## src/rtl/mem_access_unit.sv

```systemverilog
// Memory-stage access unit: issues one data-memory request per aligned load/store,
// stalls execute until memory completes, and formats load data into the M stage.
module mem_access_unit #(
  parameter int DATA_WIDTH = 32
) (
  input  logic                  clk_i,
  input  logic                  rst_i,
  input  logic [DATA_WIDTH-1:0] ALUResultE_i,
  input  logic [DATA_WIDTH-1:0] WriteDataE_i,
  input  logic [4:0]            RdE_i,
  input  logic                  RegWriteE_i,
  input  logic [1:0]            ResultSrcE_i,
  input  logic [DATA_WIDTH-1:0] PCPlus4E_i,
  input  logic                  MemReadE_i,
  input  logic                  MemWriteE_i,
  input  logic [2:0]            MemSizeE_i,
  output logic                  DMemReq_o,
  output logic                  DMemWe_o,
  output logic [DATA_WIDTH-1:0] DMemAddr_o,
  output logic [DATA_WIDTH-1:0] DMemWData_o,
  output logic [3:0]            DMemBe_o,
  input  logic                  DMemReady_i,
  input  logic [DATA_WIDTH-1:0] DMemRData_i,
  output logic [DATA_WIDTH-1:0] ALUResultM_o,
  output logic [DATA_WIDTH-1:0] PCPlus4M_o,
  output logic [DATA_WIDTH-1:0] ReadDataM_o,
  output logic [4:0]            RdM_o,
  output logic                  RegWriteM_o,
  output logic [1:0]            ResultSrcM_o,
  output logic                  StallM_o,
  output logic                  MisalignM_o,
  output logic                  o_dbg_busy
);

  // Handshake: DMemReq_o rises on the first BUSY cycle and stays high with address,
  // data, byte enables and write flag frozen; the cycle DMemReady_i is 1 completes it.
  typedef enum logic {IDLE = 1'b0, BUSY = 1'b1} state_t;

  state_t                r_state, w_state_nxt;
  logic [DATA_WIDTH-1:0] r_alu, r_wdata, r_pc4;
  logic [3:0]            r_be;
  logic                  r_we, r_regwrite;
  logic [2:0]            r_size;
  logic [4:0]            r_rd;
  logic [1:0]            r_rsrc;
  logic [DATA_WIDTH-1:0] w_alu_nxt, w_wdata_nxt, w_pc4_nxt;
  logic [3:0]            w_be_nxt;
  logic                  w_we_nxt, w_regwrite_nxt;
  logic [2:0]            w_size_nxt;
  logic [4:0]            w_rd_nxt;
  logic [1:0]            w_rsrc_nxt;

  logic [DATA_WIDTH-1:0] r_alu_m, r_pc4_m, r_rdata_m;
  logic [4:0]            r_rd_m;
  logic                  r_regwrite_m, r_misalign_m;
  logic [1:0]            r_rsrc_m;
  logic [DATA_WIDTH-1:0] w_alu_m_nxt, w_pc4_m_nxt, w_rdata_m_nxt;
  logic [4:0]            w_rd_m_nxt;
  logic                  w_regwrite_m_nxt, w_misalign_m_nxt;
  logic [1:0]            w_rsrc_m_nxt;

  logic                  w_mem_op, w_aligned, w_stall;
  logic [DATA_WIDTH-1:0] w_st_data, w_load;
  logic [3:0]            w_st_be;
  logic [7:0]            w_byte;
  logic [15:0]           w_half;

  assign w_mem_op = MemReadE_i | MemWriteE_i;

  // Lane placement for the incoming op; size[1:0] picks byte/half/word, size[2] only signedness.
  always_comb begin
    w_aligned = 1'b1;
    w_st_data = WriteDataE_i;
    w_st_be   = 4'b1111;
    case (MemSizeE_i[1:0])
      2'b00: begin
        w_st_data = {4{WriteDataE_i[7:0]}};
        w_st_be   = 4'b0001 << ALUResultE_i[1:0];
      end
      2'b01: begin
        w_aligned = ~ALUResultE_i[0];
        w_st_data = {2{WriteDataE_i[15:0]}};
        w_st_be   = 4'b0011 << {ALUResultE_i[1], 1'b0};
      end
      default: w_aligned = (ALUResultE_i[1:0] == 2'b00);
    endcase
  end

  always_comb begin
    case (r_alu[1:0])
      2'd0:    w_byte = DMemRData_i[7:0];
      2'd1:    w_byte = DMemRData_i[15:8];
      2'd2:    w_byte = DMemRData_i[23:16];
      default: w_byte = DMemRData_i[31:24];
    endcase
    w_half = r_alu[1] ? DMemRData_i[31:16] : DMemRData_i[15:0];
    case (r_size[1:0])
      2'b00:   w_load = r_size[2] ? {24'b0, w_byte} : {{24{w_byte[7]}}, w_byte};
      2'b01:   w_load = r_size[2] ? {16'b0, w_half} : {{16{w_half[15]}}, w_half};
      default: w_load = DMemRData_i;
    endcase
  end

  always_comb begin
    w_state_nxt      = r_state;
    w_stall          = 1'b0;
    w_alu_nxt        = r_alu;
    w_wdata_nxt      = r_wdata;
    w_pc4_nxt        = r_pc4;
    w_be_nxt         = r_be;
    w_we_nxt         = r_we;
    w_regwrite_nxt   = r_regwrite;
    w_size_nxt       = r_size;
    w_rd_nxt         = r_rd;
    w_rsrc_nxt       = r_rsrc;
    w_alu_m_nxt      = r_alu_m;
    w_pc4_m_nxt      = r_pc4_m;
    w_rdata_m_nxt    = r_rdata_m;
    w_rd_m_nxt       = r_rd_m;
    w_regwrite_m_nxt = r_regwrite_m;
    w_rsrc_m_nxt     = r_rsrc_m;
    w_misalign_m_nxt = r_misalign_m;
    case (r_state)
      IDLE: begin
        if (w_mem_op && w_aligned) begin
          w_stall          = 1'b1;
          w_state_nxt      = BUSY;
          w_alu_nxt        = ALUResultE_i;
          w_wdata_nxt      = w_st_data;
          w_pc4_nxt        = PCPlus4E_i;
          w_be_nxt         = w_st_be;
          w_we_nxt         = MemWriteE_i;
          w_regwrite_nxt   = RegWriteE_i;
          w_size_nxt       = MemSizeE_i;
          w_rd_nxt         = RdE_i;
          w_rsrc_nxt       = ResultSrcE_i;
          w_alu_m_nxt      = '0;
          w_pc4_m_nxt      = '0;
          w_rdata_m_nxt    = '0;
          w_rd_m_nxt       = '0;
          w_regwrite_m_nxt = 1'b0;
          w_rsrc_m_nxt     = '0;
          w_misalign_m_nxt = 1'b0;
        end else begin
          // Plain ALU op, or a misaligned access that is dropped without writeback.
          w_alu_m_nxt      = ALUResultE_i;
          w_pc4_m_nxt      = PCPlus4E_i;
          w_rdata_m_nxt    = '0;
          w_rd_m_nxt       = RdE_i;
          w_regwrite_m_nxt = RegWriteE_i & ~w_mem_op;
          w_rsrc_m_nxt     = ResultSrcE_i;
          w_misalign_m_nxt = w_mem_op;
        end
      end
      BUSY: begin
        w_stall = 1'b1;
        if (DMemReady_i) begin
          w_state_nxt      = IDLE;
          w_alu_m_nxt      = r_alu;
          w_pc4_m_nxt      = r_pc4;
          w_rdata_m_nxt    = r_we ? '0 : w_load;
          w_rd_m_nxt       = r_rd;
          w_regwrite_m_nxt = r_regwrite;
          w_rsrc_m_nxt     = r_rsrc;
          w_misalign_m_nxt = 1'b0;
        end
      end
      default: w_state_nxt = IDLE;
    endcase
  end

  always_ff @(posedge clk_i) begin
    if (rst_i) begin
      r_state      <= IDLE;
      r_alu        <= '0;
      r_wdata      <= '0;
      r_pc4        <= '0;
      r_be         <= '0;
      r_we         <= 1'b0;
      r_regwrite   <= 1'b0;
      r_size       <= '0;
      r_rd         <= '0;
      r_rsrc       <= '0;
      r_alu_m      <= '0;
      r_pc4_m      <= '0;
      r_rdata_m    <= '0;
      r_rd_m       <= '0;
      r_regwrite_m <= 1'b0;
      r_rsrc_m     <= '0;
      r_misalign_m <= 1'b0;
    end else begin
      r_state      <= w_state_nxt;
      r_alu        <= w_alu_nxt;
      r_wdata      <= w_wdata_nxt;
      r_pc4        <= w_pc4_nxt;
      r_be         <= w_be_nxt;
      r_we         <= w_we_nxt;
      r_regwrite   <= w_regwrite_nxt;
      r_size       <= w_size_nxt;
      r_rd         <= w_rd_nxt;
      r_rsrc       <= w_rsrc_nxt;
      r_alu_m      <= w_alu_m_nxt;
      r_pc4_m      <= w_pc4_m_nxt;
      r_rdata_m    <= w_rdata_m_nxt;
      r_rd_m       <= w_rd_m_nxt;
      r_regwrite_m <= w_regwrite_m_nxt;
      r_rsrc_m     <= w_rsrc_m_nxt;
      r_misalign_m <= w_misalign_m_nxt;
    end
  end

  assign DMemReq_o    = (r_state == BUSY);
  assign o_dbg_busy   = (r_state == BUSY);
  assign DMemWe_o     = DMemReq_o & r_we;
  assign DMemBe_o     = DMemReq_o ? r_be : 4'b0000;
  assign DMemAddr_o   = {r_alu[DATA_WIDTH-1:2], 2'b00};
  assign DMemWData_o  = r_wdata;
  assign StallM_o     = w_stall;
  assign ALUResultM_o = r_alu_m;
  assign PCPlus4M_o   = r_pc4_m;
  assign ReadDataM_o  = r_rdata_m;
  assign RdM_o        = r_rd_m;
  assign RegWriteM_o  = r_regwrite_m;
  assign ResultSrcM_o = r_rsrc_m;
  assign MisalignM_o  = r_misalign_m;

endmodule

```

## config.mk

```make
export PLATFORM = asap7
export DESIGN_NAME = mem_access_unit
export DESIGN_NICKNAME = d
export VERILOG_FILES = /design/src/rtl/mem_access_unit.sv
export SDC_FILE = /design/constraint.sdc
export NUM_CORES = 1
export LEC_CHECK = 0
export ABC_AREA = 1
export ABC_CLOCK_PERIOD_IN_PS = 315
export BUFFER_PORTS_ARGS = -buffer_cell BUFx4_ASAP7_75t_R
export CAP_MARGIN = 30
export CORE_ASPECT_RATIO = 1.25
export CORE_MARGIN = 1.5
export CORE_UTILIZATION = 59
export CORNER = BC
export CTS_CLUSTER_DIAMETER = 20
export DETAILED_ROUTE_END_ITERATION = 8
export GPL_TIMING_DRIVEN = 0
export PLACE_DENSITY = 0.88
export RECOVER_POWER = 50
export SYNTH_ARGS = -nofsm -noshare
export SYNTH_HDL_FRONTEND = slang
export SYNTH_SLANG_ARGS = --single-unit
```

## constraint.sdc

```tcl
# times in ps, capacitances in fF
create_clock -name clk_i -period 315 [get_ports clk_i]
set_input_delay 31.5 -clock clk_i [delete_from_list [all_inputs] [get_ports clk_i]]
set_output_delay 31.5 -clock clk_i [all_outputs]
set_load 2 [all_outputs]
```

# Word level (Yosys, flattened, before mapping)
# Cells that the tools add are included.
[word_totals]
regBits = 218
input_bits = 144
output_inout_bits = 177
elab_cells = 70
[classes]
n_eq_ne = 5
shifts = 2
n_mux = 34
bitwise = 6
n_reduce_logical = 6
[ops]
columns = ["op", "count"]
rows = [
  ["$pmux W32 S2", 5],
  ["$mux W32", 8],
  ["$pmux W8 S3", 1],
  ["$mux W16", 1],
  ["$mux W5", 2],
  ["$pmux W1 S2", 5],
  ["$pmux W5 S2", 1],
  ["$logic_not A2 Y1", 4],
  ["$pmux W4 S2", 1],
  ["$eq A2 B1 Y1 const B", 3],
  ["$mux W1", 6],
  ["$mux W2", 2],
  ["$mux W4", 1],
  ["$pmux W2 S2", 1],
  ["$shl A1 B2 Y4 const A", 1],
  ["$shl A2 B2 Y4 const A", 1],
  ["$not A1 Y1", 3],
  ["$and A1 B1 Y1", 2],
  ["$eq A2 B2 Y1 const B", 1],
  ["$ne A2 B2 Y1 const B", 1],
  ["$reduce_and A2 Y1", 1],
  ["$logic_and A1 B1 Y1", 1],
  ["$or A1 B1 Y1", 1],
]

# Depth between registers and ports, before layout
# Gate-level depths: netlist of run 1.
[depth]
depth_word = 7
depth_mapped = 11
mapped_depth_nobuf = 8

# Worst setup path before layout of run 1
# Ideal clock, no wire load.
[synth_timing]
path_kind = "reg2reg"
start = "register r_size[0]"
end = "register r_rdata_m[23] (netlist: ReadDataM_o[23])"
setup_time_ps = 11.6
arrival_time_ps = 187.3
required_ps = 303.4
slack_ps = 116.0
path_stages_with_launch = 10
n_path_buf = 1
period_less_slack_ps = 199.0
cell_sequence = "DFFHQNx1 INVx2 NOR2x1 NAND2x1 NOR2x1 OAI21x1 NAND2x2 BUFx3 OAI21x1 AOI21x1"
[synth_between]
elab_chain_len = 5
word_cells_on_any_way = 6
cone_classes = "1 x eq/ne; 4 x mux; 1 x reduce/logical"
[synth_rtl]
columns = ["element", "line_no", "text"]
rows = [
  ["start: declaration", "43", "logic [2:0] r_size;"],
  ["start signal: assignment", "199", "r_size <= w_size_nxt;"],
  ["$eq A2 B1 Y1 or $logic_not A2 Y1 (tied branches)", "97", "case (r_size[1:0])"],
  ["$pmux W32 S2 (*)", "97", ""],
  ["$mux W32 (*)", "161", "w_rdata_m_nxt = r_we ? '0 : w_load;"],
  ["$mux W32 (*)", "157", "if (DMemReady_i) begin"],
  ["$pmux W32 S2 (*)", "123", "case (r_state)"],
  ["end signal: assignment", "204", "r_rdata_m <= w_rdata_m_nxt;"],
  ["end: declaration", "53", "logic [DATA_WIDTH-1:0] r_alu_m, r_pc4_m, r_rdata_m;"],
]
# Mark *: on every way between the ends. The rest lies on a longest branch, timed or not. The select of a mux whose other input is x is not followed.
# A chain may end at the register's enable or synchronous reset.

# Worst setup path in the final report of run 1
[layout_timing]
start = "register r_state (netlist: DMemReq_o)"
end = "output port StallM_o"
[layout_between]
elab_chain_len = 2
[layout_rtl]
columns = ["element", "line_no", "text"]
rows = [
  ["start: declaration", "39", "state_t r_state, w_state_nxt;"],
  ["start signal: assignment", "192", "r_state <= w_state_nxt;"],
  ["$not A1 Y1", "n/a", ""],
  ["$pmux W1 S2 (*)", "123", ""],
  ["end: declaration", "30", "output logic StallM_o,"],
]
# Mark *: on every way between the ends. The rest lies on a longest branch, timed or not.

==> flow_summary.toml, run 1 <==
[die]
die_x_um = 17.9
top_level_ports = 321
initial_core_util_pct = 60.2
fp.coreArea_um2 = 274
num_rows = 68
die_height_um = 21.7
dieArea_um2 = 389

[global_route]
grt_pass1_vias = 13200
grt_start_max_net_pins = 13
grt_pass1_wl_mm = 7.03
grt_overflow_total = 0
grt_util_all_layers_pct = 13.9

[clocking]
cts_resized = 0
cts_root_buffer = "BUFx4"
cts_buffers = 24
cts_tree = "done"
path_clk_slew_ps = 14
htreeDepth = 1
clockBufferDepth = 3
cts_setup_buffers = 0
clock_latency_ps = 72
cts_sinks = 218

[power]
switchingPower_w = 0.000849
clockPowerShare_pct = 28.5
powerDensity_nw_per_um2 = 13000
power.total_w = 0.00287
internal_power_w = 0.00203
ir_drop_mv = 4.42
pwr-share-comb_pct = 28.4
leakage_nw = 132
swShare_pct = 29.5
seqPwrFrac_pct = 43.2

[sta]
fin_crit_ps = 287
relSlewSlack_pct = 71.7
worst_slew_pin_slew_ps = 90.6
max_freq_ghz = 3.48
fin_setup_tns_ps = 0
rsz0062_at_grt = "no"
finClkSkew_ps = 4.37
setup_viol = 0
hold_violations = 0
slew_viol_final = 0
min_period_over_period_pct = 91.2

[cells_and_area]
multiInputGateArea_um2 = 81.2
register_area_um2 = 63.6
finish.net_count = 2003
n_fill_cell = 1246
drive_above_1_share_pct = 48.8
antenna_cells = 0
instances_no_fill = 2009
syn_to_final_growth_pct = 34.0

[job]
cap_violations = 0

[worst_setup_path]
cp_cell_sequence = "BUFx2, INVx1, NOR2x1, BUFx3, INVx1, BUFx4"
start_kind = "flop"
crit_path_top_delay_cell = "NOR2x1"
critPathMaxStageDelay_ps = 41
rr_worst_depth = 8
worstPathMaxFanout = 10
critical_path_arrival_ps = 256
critical_path_class = "flop to output pin"
worstPathRequired_ps = 284
end_kind = "output pin"
cpMostUsedCell = "INVx1"

[route]
drt_wl_total_mm = 4.59
routed_wire_length_per_instance_um = 2.29
detail-route-antenna-nets = 0
viasPerCell = 6.84
vias = 13700
drc = 0
firstDrtPassIters = 4
first_iter_violations = 131

[hold_path]
min_path_cells = 5
min-delay-path-class = "primary input to flop"

[yosys]
ys_types = 28
synth_area_um2 = 165
synthesis.instances = 1307
ys_warn_count = 1
ys_seq_elements = 218
yosysSeqAreaShare_pct = 38.6
avgSynthCellArea_um2 = 0.126

[placed_design]
numPortBuffers = 315
dpl.hpwl_mm = 3.40
place.gp.congestion = 0.604
dpl.cell_count = 1759

[outcome]
status = "finished, final reports clean"
## what timing repair did
item                       in CTS  in global routing
hold buffers                  210                  0
hold endpoints to repair      209                  0
setup endpoints to repair       0                  0
## critical path, delay by kind of cell, from the launching register on
kind | cells | cell delay, ps
DFF | 1 | 35
buffers and inverters | 5 | 105
and+or+nand+nor | 1 | 41
## flip-flops by register name (all words and copies together) (netlist names), 2 cells and up
name / count
r_rd: 5
r_be: 4
r_pc4: 32
RdM_o: 5
r_rsrc: 2
PCPlus4M_o: 32
ALUResultM_o: 32
r_alu: 32
r_size: 3
ReadDataM_o: 32
DMemWData_o: 32
ResultSrcM_o: 2
## power by group through the flow
stage | sequential, W | combinational [W] | clock, W
floorplan | 0.00126 | 0.000514 | 0
global placement | 0.00127 | 0.000758 | 0
detailed placement | 0.00127 | 0.000763 | 0
CTS | 0.00124 | 0.000823 | 0.000815
global route | 0.00124 | 0.000847 | 0.000848
finish | 0.00124 | 0.000815 | 0.000819
## final timing paths
path | start | endpoint | slack [ps]
setup / recovery | DMemReq_o | StallM_o | 28
hold / removal | PCPlus4E_i[18] | r_pc4[18] | 3
setup reg to reg | DMemReq_o | DMemWData_o[3] | 70
hold reg to reg | DMemWData_o[24] | DMemWData_o[24] | 36
## synthesized netlist by cell type (all sizes together)
cell / number / area, µm²
AOI21: 251 / 29.3
OA211: 7 / 0.816
OA22: 1 / 0.146
NAND2: 45 / 4.11
AO221: 7 / 1.02
NOR2: 37 / 3.30
NAND3: 1 / 0.160
AOI22: 7 / 1.02
OA21: 85 / 8.68
AND2: 112 / 9.80
OAI21: 128 / 14.9
AOI211: 2 / 0.350
DFFHQN: 218 / 63.6
BUF: 131 / 11.5
TIELO: 1 / 0.0437
INV: 192 / 8.53
OR2: 7 / 0.612
OAI22: 7 / 1.02
AO21: 64 / 5.60
AND3: 4 / 0.350
## cell usage in the layout, fill, tap and decap left out, types with 22 or more instances in the layout
cell type / instances
OA21x2: 85
AOI21x1: 251
BUFx8: 22
NOR2x1: 36
INVx1: 190
BUFx2: 328
AO21x1: 64
DFFHQNx1: 218
BUFx4: 319
OAI21x1: 128
NAND2x1: 42
AND2x2: 112
## kinds of logic (layout without fill, tap and decap cells)
| logic type | Yosys count | in the layout | synth area share (%) |
|---|---|---|---|
| AOI/OAI and AO/OA | 559 | 559 | 38.1 |
| buffers and inverters | 323 | 888 | 12.2 |
| DFF | 218 | 218 | 38.6 |
| other | 1 | 2 | 0.0265 |
| and+or+nand+nor | 206 | 206 | 11.1 |
## cell type report
| type | instances | share of cell area (%) |
|---|---|---|
| Buffer | 131 | 4.74 |
| Clock buffer | 40 | 2.60 |
| Inverter | 192 | 3.83 |
| Multi-Input combinational cell | 765 | 36.7 |
| Sequential cell | 218 | 28.8 |
| Tap cell | 136 | 1.79 |
| Tie cell | 2 | 0.0396 |
| Timing Repair Buffer | 525 | 21.5 |
## stage by stage
stage,instance area (µm²),hold WS (ps),setup slack [ps],utilization [%]
after global placement,201,35.9,83.5,73.4
after detailed placement,201,36.2,84.6,73.4
after floorplan,165,34.3,116,-
final,221,3.04,27.7,80.7
after CTS,222,1.42,28.8,81.1
after global routing,221,0.242,16.1,80.7
## per-layer routing
layer | vias up | wire length (µm) | track usage, %
M7 | - | 0 | 0
M6 | 0 | 0 | 0
M5 | 0 | 206 | 3.78
M4 | 222 | 546 | 5.00
M3 | 920 | 2390 | 30.9
M2 | 7278 | 1450 | 27.2
M1 | 5313 | - | -
(Power assumes the default switching activity.)
==> run 2, diff against run 1 <==
--- a/config.mk
+++ b/config.mk
@@ -6,7 +6,7 @@
 export NUM_CORES = 1
 export LEC_CHECK = 0
 export ABC_AREA = 1
-export ABC_CLOCK_PERIOD_IN_PS = 315
+export ABC_CLOCK_PERIOD_IN_PS = 360
 export BUFFER_PORTS_ARGS = -buffer_cell BUFx4_ASAP7_75t_R
 export CAP_MARGIN = 30
 export CORE_ASPECT_RATIO = 1.25
==> constraint.sdc (replaced) <==
# times in ps, capacitances in fF
create_clock -name clk_i -period 360 [get_ports clk_i]
set_input_delay 36 -clock clk_i [delete_from_list [all_inputs] [get_ports clk_i]]
set_output_delay 36 -clock clk_i [all_outputs]
set_load 2 [all_outputs]
==> run 2 against run 1 <==
  * First-iteration DRC count down 9.2%
  * Register-to-register slack better by 55 ps
  * Global-route usage down 0.15 points
  * Critical path depth unchanged
  * Highest routed layer unchanged
  * Die area unchanged
  * Hold slack worse by 0.11 ps
  * Count of clock-buffer cells in the layout unchanged
  * Sequential power down 12%
  * Setup slack better by 43 ps
==> flow_summary.toml, run 2 (same netlist as run 1, synthesis figures left out) <==
[outcome]
status = "finished, final reports clean"

[placed_design]
numPortBuffers = 315
dpl.hpwl_mm = 3.40
placed_cell_area_um2 = 201
dpl.cell_count = 1759
place.gp.congestion = 0.604
pre_cts_ws_ps = 121

[hold_path]
min-delay-path-class = "primary input to flop"
min_from = "DMemRData_i[9]"

[die]
initial_core_util_pct = 60.2
dieArea_um2 = 389
fp.coreArea_um2 = 274
num_rows = 68
die_x_um = 17.9
die_height_um = 21.7
top_level_ports = 321

[sta]
setup_slack_ps = 70.7
fin_hold_ws_ps = 2.94
finClkSkew_ps = 4.01
hold_violations = 0
worst_slew_pin_slew_ps = 91.7
fin_crit_ps = 289
relSlewSlack_pct = 71.3
setup_viol = 0
min_period_over_period_pct = 80.4
fin_setup_tns_ps = 0
slew_viol_final = 0
rsz0062_at_grt = "no"
max_freq_ghz = 3.46

[global_route]
grt_pass1_wl_mm = 6.96
grt_util_all_layers_pct = 13.7
grt_overflow_total = 0
grt_pass1_vias = 13100
grt_start_max_net_pins = 13

[worst_setup_path]
startpoint = "DMemReq_o"
start_kind = "flop"
worstPathRequired_ps = 324
r2r-start = "DMemReq_o"
critical_path_arrival_ps = 253
end_kind = "output pin"
worstPathMaxFanout = 10
critical_path_class = "flop to output pin"

[cells_and_area]
finish.net_count = 1997
layout_common_cells = "BUFx2, BUFx4, AOI21x1"
instances_no_fill = 2003
syn_to_final_growth_pct = 33.5
antenna_cells = 0
fin_area_um2 = 220
drive_above_1_share_pct = 48.6
final_common_cell = "BUFx2"

[power]
swShare_pct = 29.4
seqPwrFrac_pct = 43.3
pwr-share-comb_pct = 28.2
switchingPower_w = 0.000737
internal_power_w = 0.00177
clockPowerShare_pct = 28.5
ir_drop_mv = 3.86
leakage_nw = 131
powerDensity_nw_per_um2 = 11400

[clocking]
htreeDepth = 1
cts_resized = 0
cts_root_buffer = "BUFx4"
clock_latency_ps = 71
clockBufferDepth = 3
cts_sinks = 218
cts_setup_buffers = 0
path_clk_slew_ps = 13
cts_tree = "done"
cts_buffers = 24

[route]
firstDrtPassIters = 4
drc = 0
routed_wire_length_per_instance_um = 2.27
vias = 13700
drt_wl_total_mm = 4.54
viasPerCell = 6.83
detail-route-antenna-nets = 0
first_iter_violations = 119

[job]
cap_violations = 0
[run 2: cell types whose count changed in the layout (fill, tap and decap cells not counted)]
cell,previous run,this run
BUFx6f,4,3
BUFx2,328,325
BUFx12f,2,0
[run 2: per-layer routing]
layer	wire (µm)	track usage [%]
M7	0	0
M4	540	4.71
M2	1430	27.2
M6	0	0
M5	210	3.81
M3	2360	30.5
[run 2: power groups by stage]
stage	Combinational (W)	Sequential, W	Clock (W)
after CTS	0.000718	0.00109	0.000713
after floorplan	0.000450	0.00111	0
final	0.000706	0.00109	0.000713
after global placement	0.000663	0.00111	0
after global routing	0.000735	0.00109	0.000741
after detailed placement	0.000668	0.00111	0
[run 2: worst paths after layout]
kind	slack, ps	cells after the start	endpoint
setup / recovery	71	6	StallM_o
hold / removal	3	5	ReadDataM_o[9]
setup reg to reg	125	8	DMemWData_o[2]
hold reg to reg	36	1	DMemWData_o[24]
[run 2: area by class of cell]
class	instances	area (µm²)
multi-input combinational	765	81.2
sequential	218	63.6
fill	1269	53.6
tie	2	0.0875
timing repair buffer	519	47.0
clock buffer	40	5.74
tap	136	3.97
inverter	192	8.47
buffer	131	10.0
[run 2: critical path, stage by stage (launching register included)]
cell,delay (ps)
DFFHQNx1,35
BUFx2,20
INVx1,25
NOR2x1,41
BUFx3,31
INVx1,9
BUFx4,19
[run 2: what timing repair did]
item                                   4_1_cts  5_1_grt
hold buffers                               199        5
setup endpoints to repair                    0        0
endpoints found under the hold margin      189        5
[run 2: metrics by stage]
stage          total power, W  util [%]
3_3_place_gp          0.00177      73.4
6_report              0.00251      80.4
5_1_grt               0.00256      80.4
3_5_place_dp          0.00178      73.4
4_1_cts               0.00252      80.9
2_1_floorplan         0.00155         -
==> run 3, diff against run 2 <==
--- a/config.mk
+++ b/config.mk
@@ -5,18 +5,18 @@
 export SDC_FILE = /design/constraint.sdc
 export NUM_CORES = 1
 export LEC_CHECK = 0
-export ABC_AREA = 1
-export ABC_CLOCK_PERIOD_IN_PS = 360
+export ABC_AREA = 0
+export ABC_CLOCK_PERIOD_IN_PS = 283
 export BUFFER_PORTS_ARGS = -buffer_cell BUFx4_ASAP7_75t_R
 export CAP_MARGIN = 30
 export CORE_ASPECT_RATIO = 1.25
 export CORE_MARGIN = 1.5
-export CORE_UTILIZATION = 59
+export CORE_UTILIZATION = 54
 export CORNER = BC
 export CTS_CLUSTER_DIAMETER = 20
 export DETAILED_ROUTE_END_ITERATION = 8
 export GPL_TIMING_DRIVEN = 0
-export PLACE_DENSITY = 0.88
+export PLACE_DENSITY = 0.82
 export RECOVER_POWER = 50
 export SYNTH_ARGS = -nofsm -noshare
 export SYNTH_HDL_FRONTEND = slang
==> constraint.sdc (replaced) <==
# times in ps, capacitances in fF
create_clock -name clk_i -period 283 [get_ports clk_i]
set_input_delay 28.3 -clock clk_i [delete_from_list [all_inputs] [get_ports clk_i]]
set_output_delay 28.3 -clock clk_i [all_outputs]
set_load 2 [all_outputs]
==> run 3 against run 2 <==
  * Non-clock buffer count increased by 10
  * Setup slack got worse by 58 ps
  * Cell count shrank 0.50%
  * Sequential power rose by 23%
  * Critical path depth decreased by 1
  * Power increased by 30%
  * Wire length up 5.3%
  * Count of clock-buffer cells in the layout grew 4
  * Synthesized cell count shrank 0.61%
  * Die area is 3.9% higher
==> flow_summary.toml, run 3 <==
[yosys]
ys_seq_elements = 218
synth_area_um2 = 158
netlist.area_leader.share_pct = 40.3
synth_commonest_cells = "DFFHQNx1, INVx1, OA211x2"
ys_dominant_reg_cell = "DFFHQNx1"
yosysMostFrequentCell = "DFFHQNx1"
avgSynthCellArea_um2 = 0.122
synth.largest_area_cell = "DFFHQNx1"
synth_area_leaders = "DFFHQNx1, OA211x2, BUFx2"
ys_types = 23
async_reset_ff_share_pct = 0
synthesis.instances = 1299
ys_warn_count = 1
yosysSeqAreaShare_pct = 40.3

[clocking]
cts_buffers = 25
clockBufferDepth = 3
cts_root_buffer = "BUFx4"
htreeDepth = 1
path_clk_slew_ps = 12
clock_latency_ps = 72
cts_tree = "done"
cts_sinks = 218

[sta]
hold_violations = 0
relSlewSlack_pct = 82.3
fin_crit_ps = 270
max_freq_ghz = 3.70
min_period_over_period_pct = 95.5
slew_viol_final = 0
fin_setup_tns_ps = 0
setup_viol = 0
worst_slew_pin_slew_ps = 56.7
finClkSkew_ps = 4.23
rsz0062_at_grt = "no"

[die]
initial_core_util_pct = 54.9
die_x_um = 18.3
num_rows = 70
dieArea_um2 = 405
fp.coreArea_um2 = 288
die_height_um = 22.1
top_level_ports = 321

[worst_setup_path]
critical_path_class = "flop to output pin"
worstPathRequired_ps = 255
r2r_slack_ps = 62
r2r-start = "r_alu[1]"
r2r_end = "ReadDataM_o[28]"
worstPathMaxFanout = 10
critical_path_arrival_ps = 242
end_kind = "output pin"
start_kind = "flop"
rr_worst_depth = 8

[cells_and_area]
antenna_cells = 0
final_util_pct = 74.6
layout_common_cells = "BUFx2, BUFx4, DFFHQNx1"
final_common_cell = "BUFx2"
finish.net_count = 1979
syn_to_final_growth_pct = 35.9
drive_above_1_share_pct = 53.9

[route]
first_iter_violations = 380
drc = 0
route.m4.wl_um = 617
firstDrtPassIters = 4
vias = 14600
wl_m2_mm = 1.50
drt_wl_total_mm = 4.78
detail-route-antenna-nets = 0
viasPerCell = 7.31
m3_wirelength_mm = 2.43
routed_wire_length_per_instance_um = 2.40

[hold_path]
holdPathEnd = "ALUResultM_o[1]"
min_from = "ALUResultE_i[1]"
min-delay-path-class = "primary input to flop"
min_path_cells = 4

[placed_design]
numPortBuffers = 318
dpl.hpwl_mm = 3.61
place.gp.congestion = 0.576

[power]
powerDensity_nw_per_um2 = 15200
ir_drop_mv = 7.25
leakage_nw = 140

[global_route]
grt_pass1_vias = 13600
grt_start_max_net_pins = 19
grt_pass1_wl_mm = 7.18
grt_util_all_layers_pct = 13.6
grt_overflow_total = 0

[outcome]
status = "finished, final reports clean"

[job]
cap_violations = 0
## run 3: worst max-delay path, cell delays in order (launching register included)
cell	delay (ps)
DFFHQNx1	36
BUFx2	29
BUFx2	31
BUFx2	32
NOR2x1	14
BUFx4	22
## run 3: logic make-up after synthesis
kind of cell           share of synthesized area (%)
and+or+nand+nor                                 19.1
buffers and inverters                           12.4
DFF                                             40.3
AOI/OAI and AO/OA                               28.2
other                                         0.0277
## run 3: cell type report
| class | count | area [µm²] |
|---|---|---|
| multi-input combinational | 748 | 74.7 |
| fill | 1368 | 73.2 |
| sequential | 218 | 63.6 |
| timing repair buffer | 509 | 46.4 |
| buffer | 151 | 11.6 |
| inverter | 180 | 7.92 |
| clock buffer | 44 | 6.21 |
| tap | 140 | 4.08 |
| tie | 2 | 0.0875 |
| clock inverter | 1 | 0.0729 |
## run 3: metal layers
layer / vias up / global-route usage, % / part of all wire (%)
M1: 5540 / - / -
M2: 7622 / 26.6 / 31
M3: 1161 / 29.8 / 51
M4: 237 / 5.67 / 13
M5: 2 / 3.90 / 4.9
M6: 0 / 0 / 0
M7: - / 0 / 0
## run 3: power breakdown
| group | switching (W) | internal [W] | leakage, nW |
|---|---|---|---|
| clock network | 0.000428 | 0.000533 | 5.17 |
| registers | 0.0000453 | 0.00130 | 35.3 |
| logic | 0.000425 | 0.000522 | 100 |
## run 3: what timing repair did
action                                  in CTS  in global routing
endpoints found under the hold margin      177                 14
setup buffers                                0                  0
cloned                                       0                  0
endpoints found under the setup margin       2                  1
pin swaps                                    0                  0
gates resized for setup                      1                  1
hold buffers                               178                 13
## run 3: worst max path at each step
| stage | startpoint | endpoint | slack, ps | cells past startpoint |
|---|---|---|---|---|
| global placement | MemSizeE_i[0] | StallM_o | 42 | 9 |
| floorplan | r_alu[1] | ReadDataM_o[21] | 88 | 8 |
| finish | DMemReq_o | DMemBe_o[1] | 13 | 5 |
| CTS | DMemReq_o | o_dbg_busy | 8 | 5 |
| detailed placement | MemSizeE_i[1] | StallM_o | 43 | 9 |
| global route | DMemReq_o | DMemBe_o[1] | 3 | 5 |
## run 3: through the flow
step                      hold WS [ps]  setup WS, ps  total power [W]  instance area, µm²  instances
final                             2.60          12.8          0.00325                 215       1993
after global routing           0.00891          3.13          0.00332                 215       1993
after CTS                       0.0203          8.43          0.00324                 214       1980
after detailed placement          43.3          43.5          0.00226                 194       1758
after global placement            43.0          41.6          0.00225                 194       1758
after floorplan                   39.4          88.3          0.00197                 158       1300
